### src/rtl/icache_direct_mapped.sv
// Direct-mapped, read-only instruction cache, one word per frame.
// A hit returns data in the same cycle. A miss fetches one word over the
// iREN/iaddr/iwait/iload handshake, fills the frame, and then hits.
module icache_direct_mapped #(
  parameter  int SETS  = 16,
  localparam int IDX_W = $clog2(SETS),
  localparam int TAG_W = 30 - IDX_W
) (
  input  logic        CLK,
  input  logic        RST,
  // datapath fetch port
  input  logic        imemREN,
  input  logic [31:0] imemaddr,
  output logic        ihit,
  output logic [31:0] imemload,
  // memory controller instruction port
  output logic        iREN,
  output logic [31:0] iaddr,
  input  logic        iwait,
  input  logic [31:0] iload
);

  typedef enum logic {
    S_IDLE = 1'b0,
    S_MISS = 1'b1
  } state_t;

  state_t             r_state;
  logic [TAG_W-1:0]   r_miss_tag;
  logic [IDX_W-1:0]   r_miss_idx;

  logic               r_valid [SETS];
  logic [TAG_W-1:0]   r_tag   [SETS];
  logic [31:0]        r_data  [SETS];

  logic [IDX_W-1:0]   w_idx;
  logic [TAG_W-1:0]   w_tag;
  logic               w_match;
  logic               w_fill;
  logic [SETS-1:0]    w_we;
  logic [1:0]         w_unused_offset;

  // Address split; the byte offset does not select anything in a word cache.
  assign w_idx           = imemaddr[IDX_W+1:2];
  assign w_tag           = imemaddr[31:IDX_W+2];
  assign w_unused_offset = imemaddr[1:0];

  // Lookup is combinational; a hit is only reported while idle.
  assign w_match  = r_valid[w_idx] && (r_tag[w_idx] == w_tag);
  assign ihit     = imemREN && w_match && (r_state == S_IDLE);
  assign imemload = r_data[w_idx];

  // Memory request comes purely from registers, so it is glitch-free and
  // stays fixed for the whole miss regardless of the datapath address.
  assign iREN  = (r_state == S_MISS);
  assign iaddr = {r_miss_tag, r_miss_idx, 2'b00};

  // The fill completes on the first MISS cycle with memory not busy.
  assign w_fill = (r_state == S_MISS) && !iwait;

  // One write-enable per frame, selected by the latched miss index.
  generate
    for (genvar gi = 0; gi < SETS; gi++) begin : g_we
      assign w_we[gi] = w_fill && (r_miss_idx == IDX_W'(gi));
    end
  endgenerate

  // Miss FSM: latch the missing address in IDLE, wait out memory in MISS.
  always_ff @(posedge CLK or posedge RST) begin
    if (RST) begin
      r_state    <= S_IDLE;
      r_miss_tag <= '0;
      r_miss_idx <= '0;
    end else begin
      case (r_state)
        S_IDLE: begin
          if (imemREN && !w_match) begin
            r_miss_tag <= w_tag;
            r_miss_idx <= w_idx;
            r_state    <= S_MISS;
          end
        end
        S_MISS: begin
          if (!iwait) begin
            r_state <= S_IDLE;
          end
        end
        default: r_state <= S_IDLE;
      endcase
    end
  end

  // Frame storage: a fill overwrites whatever the frame held before.
  always_ff @(posedge CLK or posedge RST) begin
    if (RST) begin
      for (int i = 0; i < SETS; i++) begin
        r_valid[i] <= 1'b0;
        r_tag[i]   <= '0;
        r_data[i]  <= '0;
      end
    end else begin
      for (int i = 0; i < SETS; i++) begin
        if (w_we[i]) begin
          r_valid[i] <= 1'b1;
          r_tag[i]   <= r_miss_tag;
          r_data[i]  <= iload;
        end
      end
    end
  end

endmodule

### config.mk
export PLATFORM = ihp-sg13g2
export DESIGN_NAME = icache_direct_mapped
export DESIGN_NICKNAME = d
export VERILOG_FILES = /design/src/rtl/icache_direct_mapped.sv
export SDC_FILE = /design/constraint.sdc
export NUM_CORES = 2
export LEC_CHECK = 0
export ABC_CLOCK_PERIOD_IN_PS = 25700
export BUFFER_PORTS_ARGS = -buffer_cell sg13g2_buf_2
export CORE_UTILIZATION = 55
export DETAILED_ROUTE_END_ITERATION = 8
export MAX_ROUTING_LAYER = Metal4
export PLACE_DENSITY = 0.79
export SKIP_CTS_REPAIR_TIMING = 1
export SYNTH_ARGS = -nofsm -noshare
export SYNTH_HDL_FRONTEND = slang
export SYNTH_SLANG_ARGS = --single-unit
### constraint.sdc
create_clock -name CLK -period 25.7 [get_ports CLK]
set_input_delay 2.57 -clock CLK [delete_from_list [all_inputs] [get_ports CLK]]
set_output_delay 2.57 -clock CLK [all_outputs]
set_load 0.02 [all_outputs]
### ihp-sg13g2_excerpts/config.mk
# Excerpt of ihp-sg13g2/config.mk
# The design's config.mk overrides what is set with ?=.
export DONT_USE_CELLS += \
sg13g2_lgcp_1 \
sg13g2_sighold \
sg13g2_slgcp_1 \
sg13g2_dfrbp_2
export IO_PLACER_V ?= Metal2
export IO_PLACER_H ?= Metal3
export MIN_ROUTING_LAYER    ?= Metal2
export MAX_ROUTING_LAYER    ?= Metal5
### ihp-sg13g2_excerpts/tech.lef
# Excerpt of ihp-sg13g2/lef/sg13g2_tech.lef
LAYER Metal2
  TYPE ROUTING ;
  DIRECTION VERTICAL ;
  PITCH 0.48 ;
  WIDTH 0.20 ;
END Metal2
LAYER Metal3
  TYPE ROUTING ;
  DIRECTION HORIZONTAL ;
  PITCH 0.42 ;
  WIDTH 0.20 ;
END Metal3
LAYER Metal4
  TYPE ROUTING ;
  DIRECTION VERTICAL ;
  PITCH 0.48 ;
  WIDTH 0.20 ;
END Metal4
LAYER Metal5
  TYPE ROUTING ;
  DIRECTION HORIZONTAL ;
  PITCH 0.42 ;
  WIDTH 0.20 ;
END Metal5
# Excerpt of ihp-sg13g2/lef/sg13g2_stdcell.lef
SITE CoreSite
  CLASS CORE ;
  SIZE 0.48 BY 3.78 ;
END CoreSite
### ihp-sg13g2_excerpts/setRC.tcl
# Excerpt of ihp-sg13g2/setRC.tcl
# kohm/um and pF/um, for estimates until the routed wires are extracted.
set_layer_rc -layer Metal2 -resistance 2.53519E-03 -capacitance 1.69121E-04
set_layer_rc -layer Metal3 -resistance 1.54329E-03 -capacitance 1.82832E-04
set_layer_rc -layer Metal4 -resistance 6.31424E-04 -capacitance 1.66454E-04
set_layer_rc -layer Metal5 -resistance 6.84051E-04 -capacitance 8.57431E-05
set_wire_rc -signal -resistance 2.07259E-03 -capacitance 1.73072E-04
set_wire_rc -clock -resistance 2.48603E-03 -capacitance 1.44812E-04
### ihp-sg13g2_excerpts/cells.lib
/* An excerpt, not the whole library; the values are those that the flow read. Cells: for some kinds
   of gate, the type with the most instances after synthesis. It also covers part of the worst setup
   path after synthesis. Delay tables are given for some arcs of that path. Further tables are
   examples, with their first few index points only. Other cells, attributes and tables are omitted.
   */
/* ihp-sg13g2/lib/sg13g2_stdcell_typ_1p20V_25C.lib */
library (sg13g2_stdcell_typ_1p20V_25C) {
  delay_model : table_lookup;
  capacitive_load_unit (1,pf);
  leakage_power_unit : "1pW";
  time_unit : "1ns";
  voltage_unit : "1V";
  nom_temperature : 25;
  nom_voltage : 1.2;
  operating_conditions (sg13g2_stdcell_typ_1p20V_25C) {
    process : 1;
    temperature : 25;
    voltage : 1.2;
  }
  power_lut_template (POWER_7x7ds1) {
    variable_1 : input_transition_time;
    variable_2 : total_output_net_capacitance;
  }
  lu_table_template (TIMING_DELAY_7x7ds1) {
    variable_1 : input_net_transition;
    variable_2 : total_output_net_capacitance;
  }
  power_lut_template (passive_POWER_7x1ds1) {
    variable_1 : input_transition_time;
  }
  cell (sg13g2_buf_1) {
    area : 7.2576;
    cell_leakage_power : 110.317;
    pin (X) {
      direction : "output";
      function : "A";
      max_capacitance : 0.3;
      timing () {
        related_pin : "A";
        timing_sense : positive_unate;
        timing_type : combinational;
        cell_rise (TIMING_DELAY_7x7ds1) {
          index_1 ("0.0186, 0.0966, 0.174, 0.3294, 0.6408, 1.263, 2.5074");
          index_2 ("0.001, 0.0234, 0.039, 0.0648, 0.108, 0.18, 0.3");
          values ( \
            "0.0497009, 0.115315, 0.158891, 0.230819, 0.350969, 0.551218, 0.884669", \
            "0.0829743, 0.149228, 0.192875, 0.26469, 0.385024, 0.585176, 0.91895", \
            "0.103788, 0.170779, 0.214343, 0.286279, 0.406452, 0.606907, 0.940268", \
            "0.132908, 0.202704, 0.246186, 0.317797, 0.437829, 0.63809, 0.971759", \
            "0.172056, 0.249008, 0.292117, 0.363637, 0.483223, 0.683356, 1.01661", \
            "0.224761, 0.315172, 0.358203, 0.429152, 0.5489, 0.747993, 1.08054", \
            "0.295565, 0.406667, 0.45348, 0.525325, 0.64542, 0.845755, 1.1786" \
          );
        }
      }
    }
    pin (A) {
      direction : "input";
      capacitance : 0.00226339;
      rise_capacitance : 0.00229273;
      fall_capacitance : 0.00223405;
    }
  }
  cell (sg13g2_buf_16) {
    area : 45.36;
    pin (X) {
      direction : "output";
      function : "A";
      max_capacitance : 4.8;
      timing () {
        related_pin : "A";
        timing_sense : positive_unate;
        timing_type : combinational;
        cell_rise (TIMING_DELAY_7x7ds1) {
          index_1 ("0.0186, 0.0966, 0.174, 0.3294, 0.6408, 1.263, 2.5074");
          index_2 ("0.001, 0.3744, 0.624, 1.0368, 1.728, 2.88, 4.8");
          values ( \
            "0.0559696, 0.129942, 0.174003, 0.246122, 0.366899, 0.567565, 0.901839", \
            "0.09361, 0.168776, 0.212744, 0.284899, 0.405533, 0.606663, 0.940961", \
            "0.118026, 0.195208, 0.238981, 0.311206, 0.431669, 0.632459, 0.966917", \
            "0.153532, 0.234971, 0.278392, 0.350112, 0.470125, 0.670778, 1.00496", \
            "0.20233, 0.294003, 0.336776, 0.408536, 0.527923, 0.72739, 1.06152", \
            "0.267844, 0.375442, 0.419163, 0.490642, 0.60992, 0.808407, 1.14129", \
            "0.357741, 0.487835, 0.534002, 0.609052, 0.728364, 0.926306, 1.25873" \
          );
        }
      }
    }
    pin (A) {
      direction : "input";
      capacitance : 0.0170499;
      rise_capacitance : 0.0173358;
      fall_capacitance : 0.016764;
    }
  }
  cell (sg13g2_dfrbpq_1) {
    area : 48.9888;
    cell_leakage_power : 510.516;
    pin (Q) {
      direction : "output";
      function : "IQ";
      max_capacitance : 0.3;
    }
    pin (CLK) {
      direction : "input";
      capacitance : 0.00276968;
      rise_capacitance : 0.00296935;
      fall_capacitance : 0.00253673;
      internal_power () {
        rise_power (passive_POWER_7x1ds1) {
          index_1 ("0.0186, 0.0966, 0.174");
          values ( \
            "0.0110468, 0.0106605, 0.0106869" \
          );
        }
      }
    }
    pin (D) {
      direction : "input";
      capacitance : 0.00141962;
      rise_capacitance : 0.00140953;
      fall_capacitance : 0.00142972;
    }
    pin (RESET_B) {
      direction : "input";
      capacitance : 0.00508666;
      rise_capacitance : 0.00509659;
      fall_capacitance : 0.00507838;
    }
    ff (IQ,IQN) {
      clear : "RESET_B'";
      clocked_on : "CLK";
      next_state : "D";
    }
  }
  cell (sg13g2_mux2_1) {
    area : 18.144;
    cell_leakage_power : 246.339;
    pin (X) {
      direction : "output";
      function : "(!S*A0)+(S*A1)";
      max_capacitance : 0.3;
      internal_power () {
        related_pin : "S";
        rise_power (POWER_7x7ds1) {
          index_1 ("0.0186, 0.0966, 0.174");
          index_2 ("0.001, 0.0234, 0.039");
          values ( \
            "0.00907677, 0.00945737, 0.00948487", \
            "0.00898543, 0.00934673, 0.00940513", \
            "0.00895423, 0.00924473, 0.00930633" \
          );
        }
      }
    }
    pin (A0) {
      direction : "input";
      capacitance : 0.00278055;
      rise_capacitance : 0.00282301;
      fall_capacitance : 0.00273808;
    }
    pin (A1) {
      direction : "input";
      capacitance : 0.00288461;
      rise_capacitance : 0.0029269;
      fall_capacitance : 0.00284232;
    }
    pin (S) {
      direction : "input";
      capacitance : 0.00505031;
      rise_capacitance : 0.00509659;
      fall_capacitance : 0.00500403;
    }
  }
  cell (sg13g2_mux4_1) {
    area : 38.1024;
    pin (X) {
      direction : "output";
      function : "(A0*(!S0*!S1))+(A1*(S0*!S1))+(A2*(!S0*S1))+(A3*(S0*S1))";
      max_capacitance : 0.3;
      timing () {
        related_pin : "A1";
        timing_sense : positive_unate;
        timing_type : combinational;
        cell_fall (TIMING_DELAY_7x7ds1) {
          index_1 ("0.0186, 0.0966, 0.174, 0.3294, 0.6408, 1.263, 2.5074");
          index_2 ("0.001, 0.0234, 0.039, 0.0648, 0.108, 0.18, 0.3");
          values ( \
            "0.161784, 0.241322, 0.280499, 0.340712, 0.43776, 0.597447, 0.862654", \
            "0.192336, 0.271941, 0.311543, 0.371484, 0.468442, 0.628528, 0.893394", \
            "0.216692, 0.296882, 0.336367, 0.396693, 0.493791, 0.653457, 0.920638", \
            "0.256637, 0.339078, 0.379203, 0.440079, 0.53723, 0.697211, 0.962652", \
            "0.315771, 0.403541, 0.445125, 0.50648, 0.6045, 0.764635, 1.03021", \
            "0.395719, 0.493291, 0.53735, 0.601182, 0.699297, 0.859966, 1.12575", \
            "0.497714, 0.614006, 0.662082, 0.730227, 0.83108, 0.993631, 1.25928" \
          );
        }
      }
    }
    pin (A0) {
      direction : "input";
      capacitance : 0.0027824;
      rise_capacitance : 0.00282588;
      fall_capacitance : 0.00273892;
    }
    pin (A1) {
      direction : "input";
      capacitance : 0.00275974;
      rise_capacitance : 0.00280055;
      fall_capacitance : 0.00271894;
    }
    pin (A2) {
      direction : "input";
      capacitance : 0.00278105;
      rise_capacitance : 0.0028228;
      fall_capacitance : 0.0027393;
    }
    pin (A3) {
      direction : "input";
      capacitance : 0.00284281;
      rise_capacitance : 0.00288339;
      fall_capacitance : 0.00280222;
    }
    pin (S0) {
      direction : "input";
      capacitance : 0.00824878;
      rise_capacitance : 0.00983066;
      fall_capacitance : 0.0066669;
    }
    pin (S1) {
      direction : "input";
      capacitance : 0.00501805;
      rise_capacitance : 0.0050733;
      fall_capacitance : 0.0049628;
    }
  }
  cell (sg13g2_nand2_1) {
    area : 7.2576;
    cell_leakage_power : 81.2456;
    pin (Y) {
      direction : "output";
      function : "!(A*B)";
      max_capacitance : 0.3;
    }
    pin (A) {
      direction : "input";
      capacitance : 0.00288593;
      rise_capacitance : 0.00292764;
      fall_capacitance : 0.00284422;
    }
    pin (B) {
      direction : "input";
      capacitance : 0.00297812;
      rise_capacitance : 0.00309603;
      fall_capacitance : 0.0028602;
    }
  }
  cell (sg13g2_or2_1) {
    area : 9.072;
    cell_leakage_power : 114.895;
    pin (X) {
      direction : "output";
      function : "(A+B)";
      max_capacitance : 0.3;
    }
    pin (A) {
      direction : "input";
      capacitance : 0.00246875;
      rise_capacitance : 0.0024593;
      fall_capacitance : 0.00247819;
    }
    pin (B) {
      direction : "input";
      capacitance : 0.00229712;
      rise_capacitance : 0.00234896;
      fall_capacitance : 0.00224527;
    }
  }
}
* Word level (Yosys, flattened, before mapping)
Index checks and enable logic that the tools add are counted.
Word-level totals: register bits after elaboration 975, bits in latches 0, memory bits (writable) 0, ROM bits 0, output and inout port bits 66, memories kept 0
Cells by class: $add $sub $neg 0, multipliers 0, div/mod/pow operators 0, order comparisons 1, equal/unequal tests 16, shift-type cells 0, muxes and demuxes 12, bitwise logic cells 2, reductions and logical operators 25
Operator list (number):
- binary-select mux 32 bit (select 4 bit) | 1
- binary-select mux 26 bit (select 4 bit) | 1
- 2-to-1 mux 32 bit | 2
- 2-to-1 mux 26 bit | 2
- == test 4 bit, second input constant | 8
- == test 26 bit | 1
- logical AND 1 bit | 21
- == test 4 x 3 -> 1 bit, second input constant | 4
- == test 4 x 2 -> 1 bit, second input constant | 2
- >= comparator 5 bit, second input constant | 1
- inverter 4 -> 5 bit | 1
- binary-select mux 1 bit (select 4 bit) | 1
- == test 4 x 1 -> 1 bit, second input constant | 1
- zero test 4 bit | 1
- 2-to-1 mux 1 bit | 4
- zero test 1 bit | 2
- case mux 1 bit (2 select lines) | 1
- AND reduction 2 bit | 1
- inverter 1 bit | 1

* Longest topological paths before layout
depth in word-level cells 10, mapped depth 13

* Worst setup path after synthesis
Ideal clock, no wire load.
kind in2out, start point in imemaddr[4], end point out imemload[24], data arrival time 3.853 ns, slack 19.277 ns, stages on the path 8, path buffers 6, cell sequence buf_8 buf_16 buf_8 buf_4 buf_2 buf_1 mux4_1 mux4_1
On the way: cells in the longest elaborated chain, start to end 4
Ends and longest elaborated chain:
- from (decl) | RTL line 13 | input logic [31:0] imemaddr,
- inverter 4 -> 5 bit (implied by the code) | RTL line 51 | assign imemload = r_data[w_idx];
- binary-select mux 32 bit (select 4 bit) | RTL line 51
- 2-to-1 mux 32 bit (implied by the code) (2 in series) | RTL line 51
- to (decl) | RTL line 15 | output logic [31:0] imemload,
Every way passes these cells. The select of a mux whose other input is x is not followed.

* Worst setup path after layout
start point in imemaddr[4], end point out imemload[23]
Same word-level chain as after synthesis.

* The excerpt's cells in the synthesized netlist
Cells by type:
- mux2_1 | number 1008, total area 18289.2 sq um
- dfrbpq_1 | number 975, total area 47764.1 sq um
- mux4_1 | number 275, total area 10478.2 sq um
- buf_1 | number 234, total area 1698.3 sq um
- or2_1 | number 19, total area 172.4 sq um
- nand2_1 | number 18, total area 130.6 sq um
- buf_16 | number 16, total area 725.8 sq um
- types not in the excerpt (27) | number 195, total area 2271.6 sq um
- all cells | number 2740, total area 81530.0 sq um

* Cell delays on the worst setup path before layout
Ideal clock, no wire load.
Launch: kind in2out, input arrival 2.5700 ns
Arcs:
- buf_8 | pins A to X, edges rise to rise, input transition 0.0000 ns, fanout 2, load 0.0347 pF, arc delay 0.0600 ns
- buf_16 | pins A to X, edges rise to rise, input transition 0.0298 ns, fanout 10, load 0.0877 pF, arc delay 0.0786 ns
- buf_8 | pins A to X, edges rise to rise, input transition 0.0360 ns, fanout 10, load 0.0591 pF, arc delay 0.0871 ns
- buf_4 | pins A to X, edges rise to rise, input transition 0.0431 ns, fanout 10, load 0.0334 pF, arc delay 0.1105 ns
- buf_2 | pins A to X, edges rise to rise, input transition 0.0506 ns, fanout 8, load 0.0206 pF, arc delay 0.1016 ns
- buf_1 | pins A to X, edges rise to rise, input transition 0.0540 ns, fanout 10, load 0.0840 pF, arc delay 0.2997 ns
- mux4_1 | pins S0 to X, edges rise to fall, input transition 0.3484 ns, fanout 1, load 0.0027 pF, arc delay 0.3064 ns
- mux4_1 | pins A1 to X, edges fall to fall, input transition 0.0441 ns, fanout 1, load 0.0200 pF, arc delay 0.2393 ns
End of the path: data arrival time 3.8532 ns, required time 23.1300 ns, slack 19.2768 ns

==> flow_summary.yaml <==
place:
  place_ws_ns: 16.92
  gp_congestion: 0.598
  hpwl_mm: 112
  post_dp_cell_area_sq_um: 83200
  io_buffers: 129
route:
  wire_per_inst_microns: 48.1
  drc_errors: 0
  drt_iter0_markers: 1309
  routed_wl_mm: 156
  num_vias: 25400
  metal3WireLength_mm: 70.5
  detail-route-antenna-nets: 0
  metal2Wirelength_mm: 82.8
  metal4WireLength_mm: 2.79
  viasPerCell: 7.83
  firstDrtPassIters: 5
timing:
  setup_ws_ns: 16.91
  finalSetupViolations: 0
  hold_viol: 0
  slew_headroom_pct: 62.6
  fmax_mhz: 114
  drv_slew: 0
  worst-slew-pin-transition_ns: 0.937
  rsz0062_at_grt: "false"
  hold_slack_ns: 0.289
  post-route-period-util_pct: 34.2
  skew_ns: 0.0124
  drv_fanout: 1
  fin_tns_setup_ns: 0
  post-route-min-period_ns: 8.79
setup_path:
  crit_required_ns: 23.13
  rr_endpoint: "r_data[34]"
  crit_start: "imemaddr[4]"
  critPathSlowestCell: "buf_1"
  crit_chain: "buf_2 > buf_1 > buf_1 > buf_1 > buf_1 > buf_1 > buf_1 > buf_1 > buf_1 > buf_1 > mux4_1 > mux4_1 > buf_2"
  r2r-start: "iREN"
  critPathMaxStageDelay_ns: 0.35
  critPathMaxFanout: 7
  ff2ff_path_depth: 9
  crit_type: "input pin to output pin"
  crit_path_start_kind: "input pin"
  worstSetupEndpointType: "output pin"
  path_buf_inv: 11
  r2r_slack_ns: 22.71
  crit_family: "buffers and inverters"
  path_common_cell: "buf_1"
  cp.arrival_ns: 6.22
global_route:
  grt_overflow: 0
  grt_pass1_wl_mm: 232
  antenna_found_initial: 0
  grt_pass1_vias: 27900
  grt.total_usage_pct: 15.5
  grt_max_degree: 17
yosys:
  synthFlopType: "dfrbpq_1"
  yosysTopAreaCell: "dfrbpq_1"
  synth.avg_cell_area_sq_um: 29.8
  yosys.area_share.simple_pct: 1.29
  synth_cell_types: 34
  synth_top_area_share_pct: 58.6
  syn-cell-area_sq_um: 81500
  synth-compound-area-share_pct: 0.271
  yosysMostFrequentCell: "mux2_1"
  synthMuxAreaShare_pct: 35.3
  yosys_warnings: 1
  synthCells: 2740
  yosys-top-cells-count: "mux2_1 (1008), dfrbpq_1 (975), mux4_1 (275)"
  synth_comb_area_leader: "multiplexers"
  ys_seq_area_share_pct: 58.6
  ys_seq_elements: 975
  synth_xor_xnor_area_share_pct: 0.409
  synth_area_leaders: "dfrbpq_1 (59%), mux2_1 (22%), mux4_1 (13%)"
pwr:
  power.density_nw_per_um2: 59.8
  peakVddDrop_mv: 1.42
  p_leak_uw: 4.29
  finalPower_uw: 5450
clocking:
  cts.sink_count: 975
  cts_buffer_depth: 4
  cts_tree: "built"
  clk_latency_ns: 0.40
  cts_made_buffers: 171
  clk_pin_slew_ns: 0.02
  cts_root_buffer: "buf_16"
  htreeDepth: 5
final_layout:
  drive_above_1_share_pct: 9.66
  num_antenna_cells: 0
  area_growth_syn_to_layout_pct: 11.9
  nets: 3312
  fin_area_sq_um: 91200
  fillCellCount: 6162
floorplanning:
  die_h_microns: 420
  fp.dieW_microns: 420
  n_tap_cell: 0
  rows: 101
  coreArea_sq_um: 147000
  dieArea_sq_um: 176000
  pin_count: 134
  start_util_pct: 55.5
hold_path:
  worstHoldStart: "r_valid[5]"
  min_path_cells: 1
  hold_end: "r_valid[5]"
  worstHoldPathType: "flop to flop"
run:
  maxCapViolations: 0
run_status:
  violations: "max-fanout violations"
  status: "finished with violations"
-- power breakdown --
part	internal (uW)	switching (uW)	total (uW)
Clock	1000	475	1480
Combinational	521	287	809
Sequential	2930	236	3160
-- worst max path at each step --
stage	slack (ns)	cells after the start	endpoint
final	16.91	13	imemload[23]
after detailed placement	16.92	13	imemload[23]
after floorplan	6.60	1	iREN
after global placement	16.91	13	imemload[23]
after CTS	16.88	13	imemload[23]
after global routing	16.69	13	imemload[22]
-- flip-flops by register name, summed over array words and instances, names as in the netlist --
| signal | count |
|---|---|
| r_valid | 16 |
| r_data | 512 |
| r_tag | 416 |
| iREN | 1 |
| r_miss_idx | 4 |
| r_miss_tag | 26 |
-- final cells by class --
type                       count  area [sq um]  share of cell area, %
sequential                   975         47800                   52.4
multi-input combinational   1437         30400                   33.3
clock buffer                 177          8030                   8.80
timing repair buffer         650          4950                   5.43
inverter                       7          56.2                 0.0617
tie                            2          14.5                 0.0159
clock inverter                 1          5.44                0.00597
-- metrics by stage --
| step | instances | util [%] |
|---|---|---|
| global route | 3249 | 62.1 |
| global placement | 3071 | 56.7 |
| finish | 3249 | 62.1 |
| CTS | 3249 | 62.1 |
| detailed placement | 3071 | 56.7 |
| floorplan | 2741 | - |
-- routing by layer --
metal	share of wire, %	GRT usage (%)
Metal2	53	27.4
Metal3	45	18.2
Metal4	1.8	0.231
Metal5	0	-
-- layout by cell type (no fill, tap or decap), types with 9 or more instances in the layout --
master / instances
mux2_1: 1008
or2_1: 19
nor2b_1: 9
buf_2: 129
mux4_1: 275
buf_1: 521
dfrbpq_1: 975
xor2_1: 17
nand2_1: 18
nand2b_1: 12
nor2_1: 14
buf_16: 177
-- cells by family after synthesis --
family / count (synthesis)
muxes: 1283
other: 1
and+or+nand+nor: 110
buffers and inverters: 327
AOI/OAI and AO/OA: 21
DFF: 975
xor gates and xnor gates: 23
No activity file was read; power rests on OpenSTA's default activity.
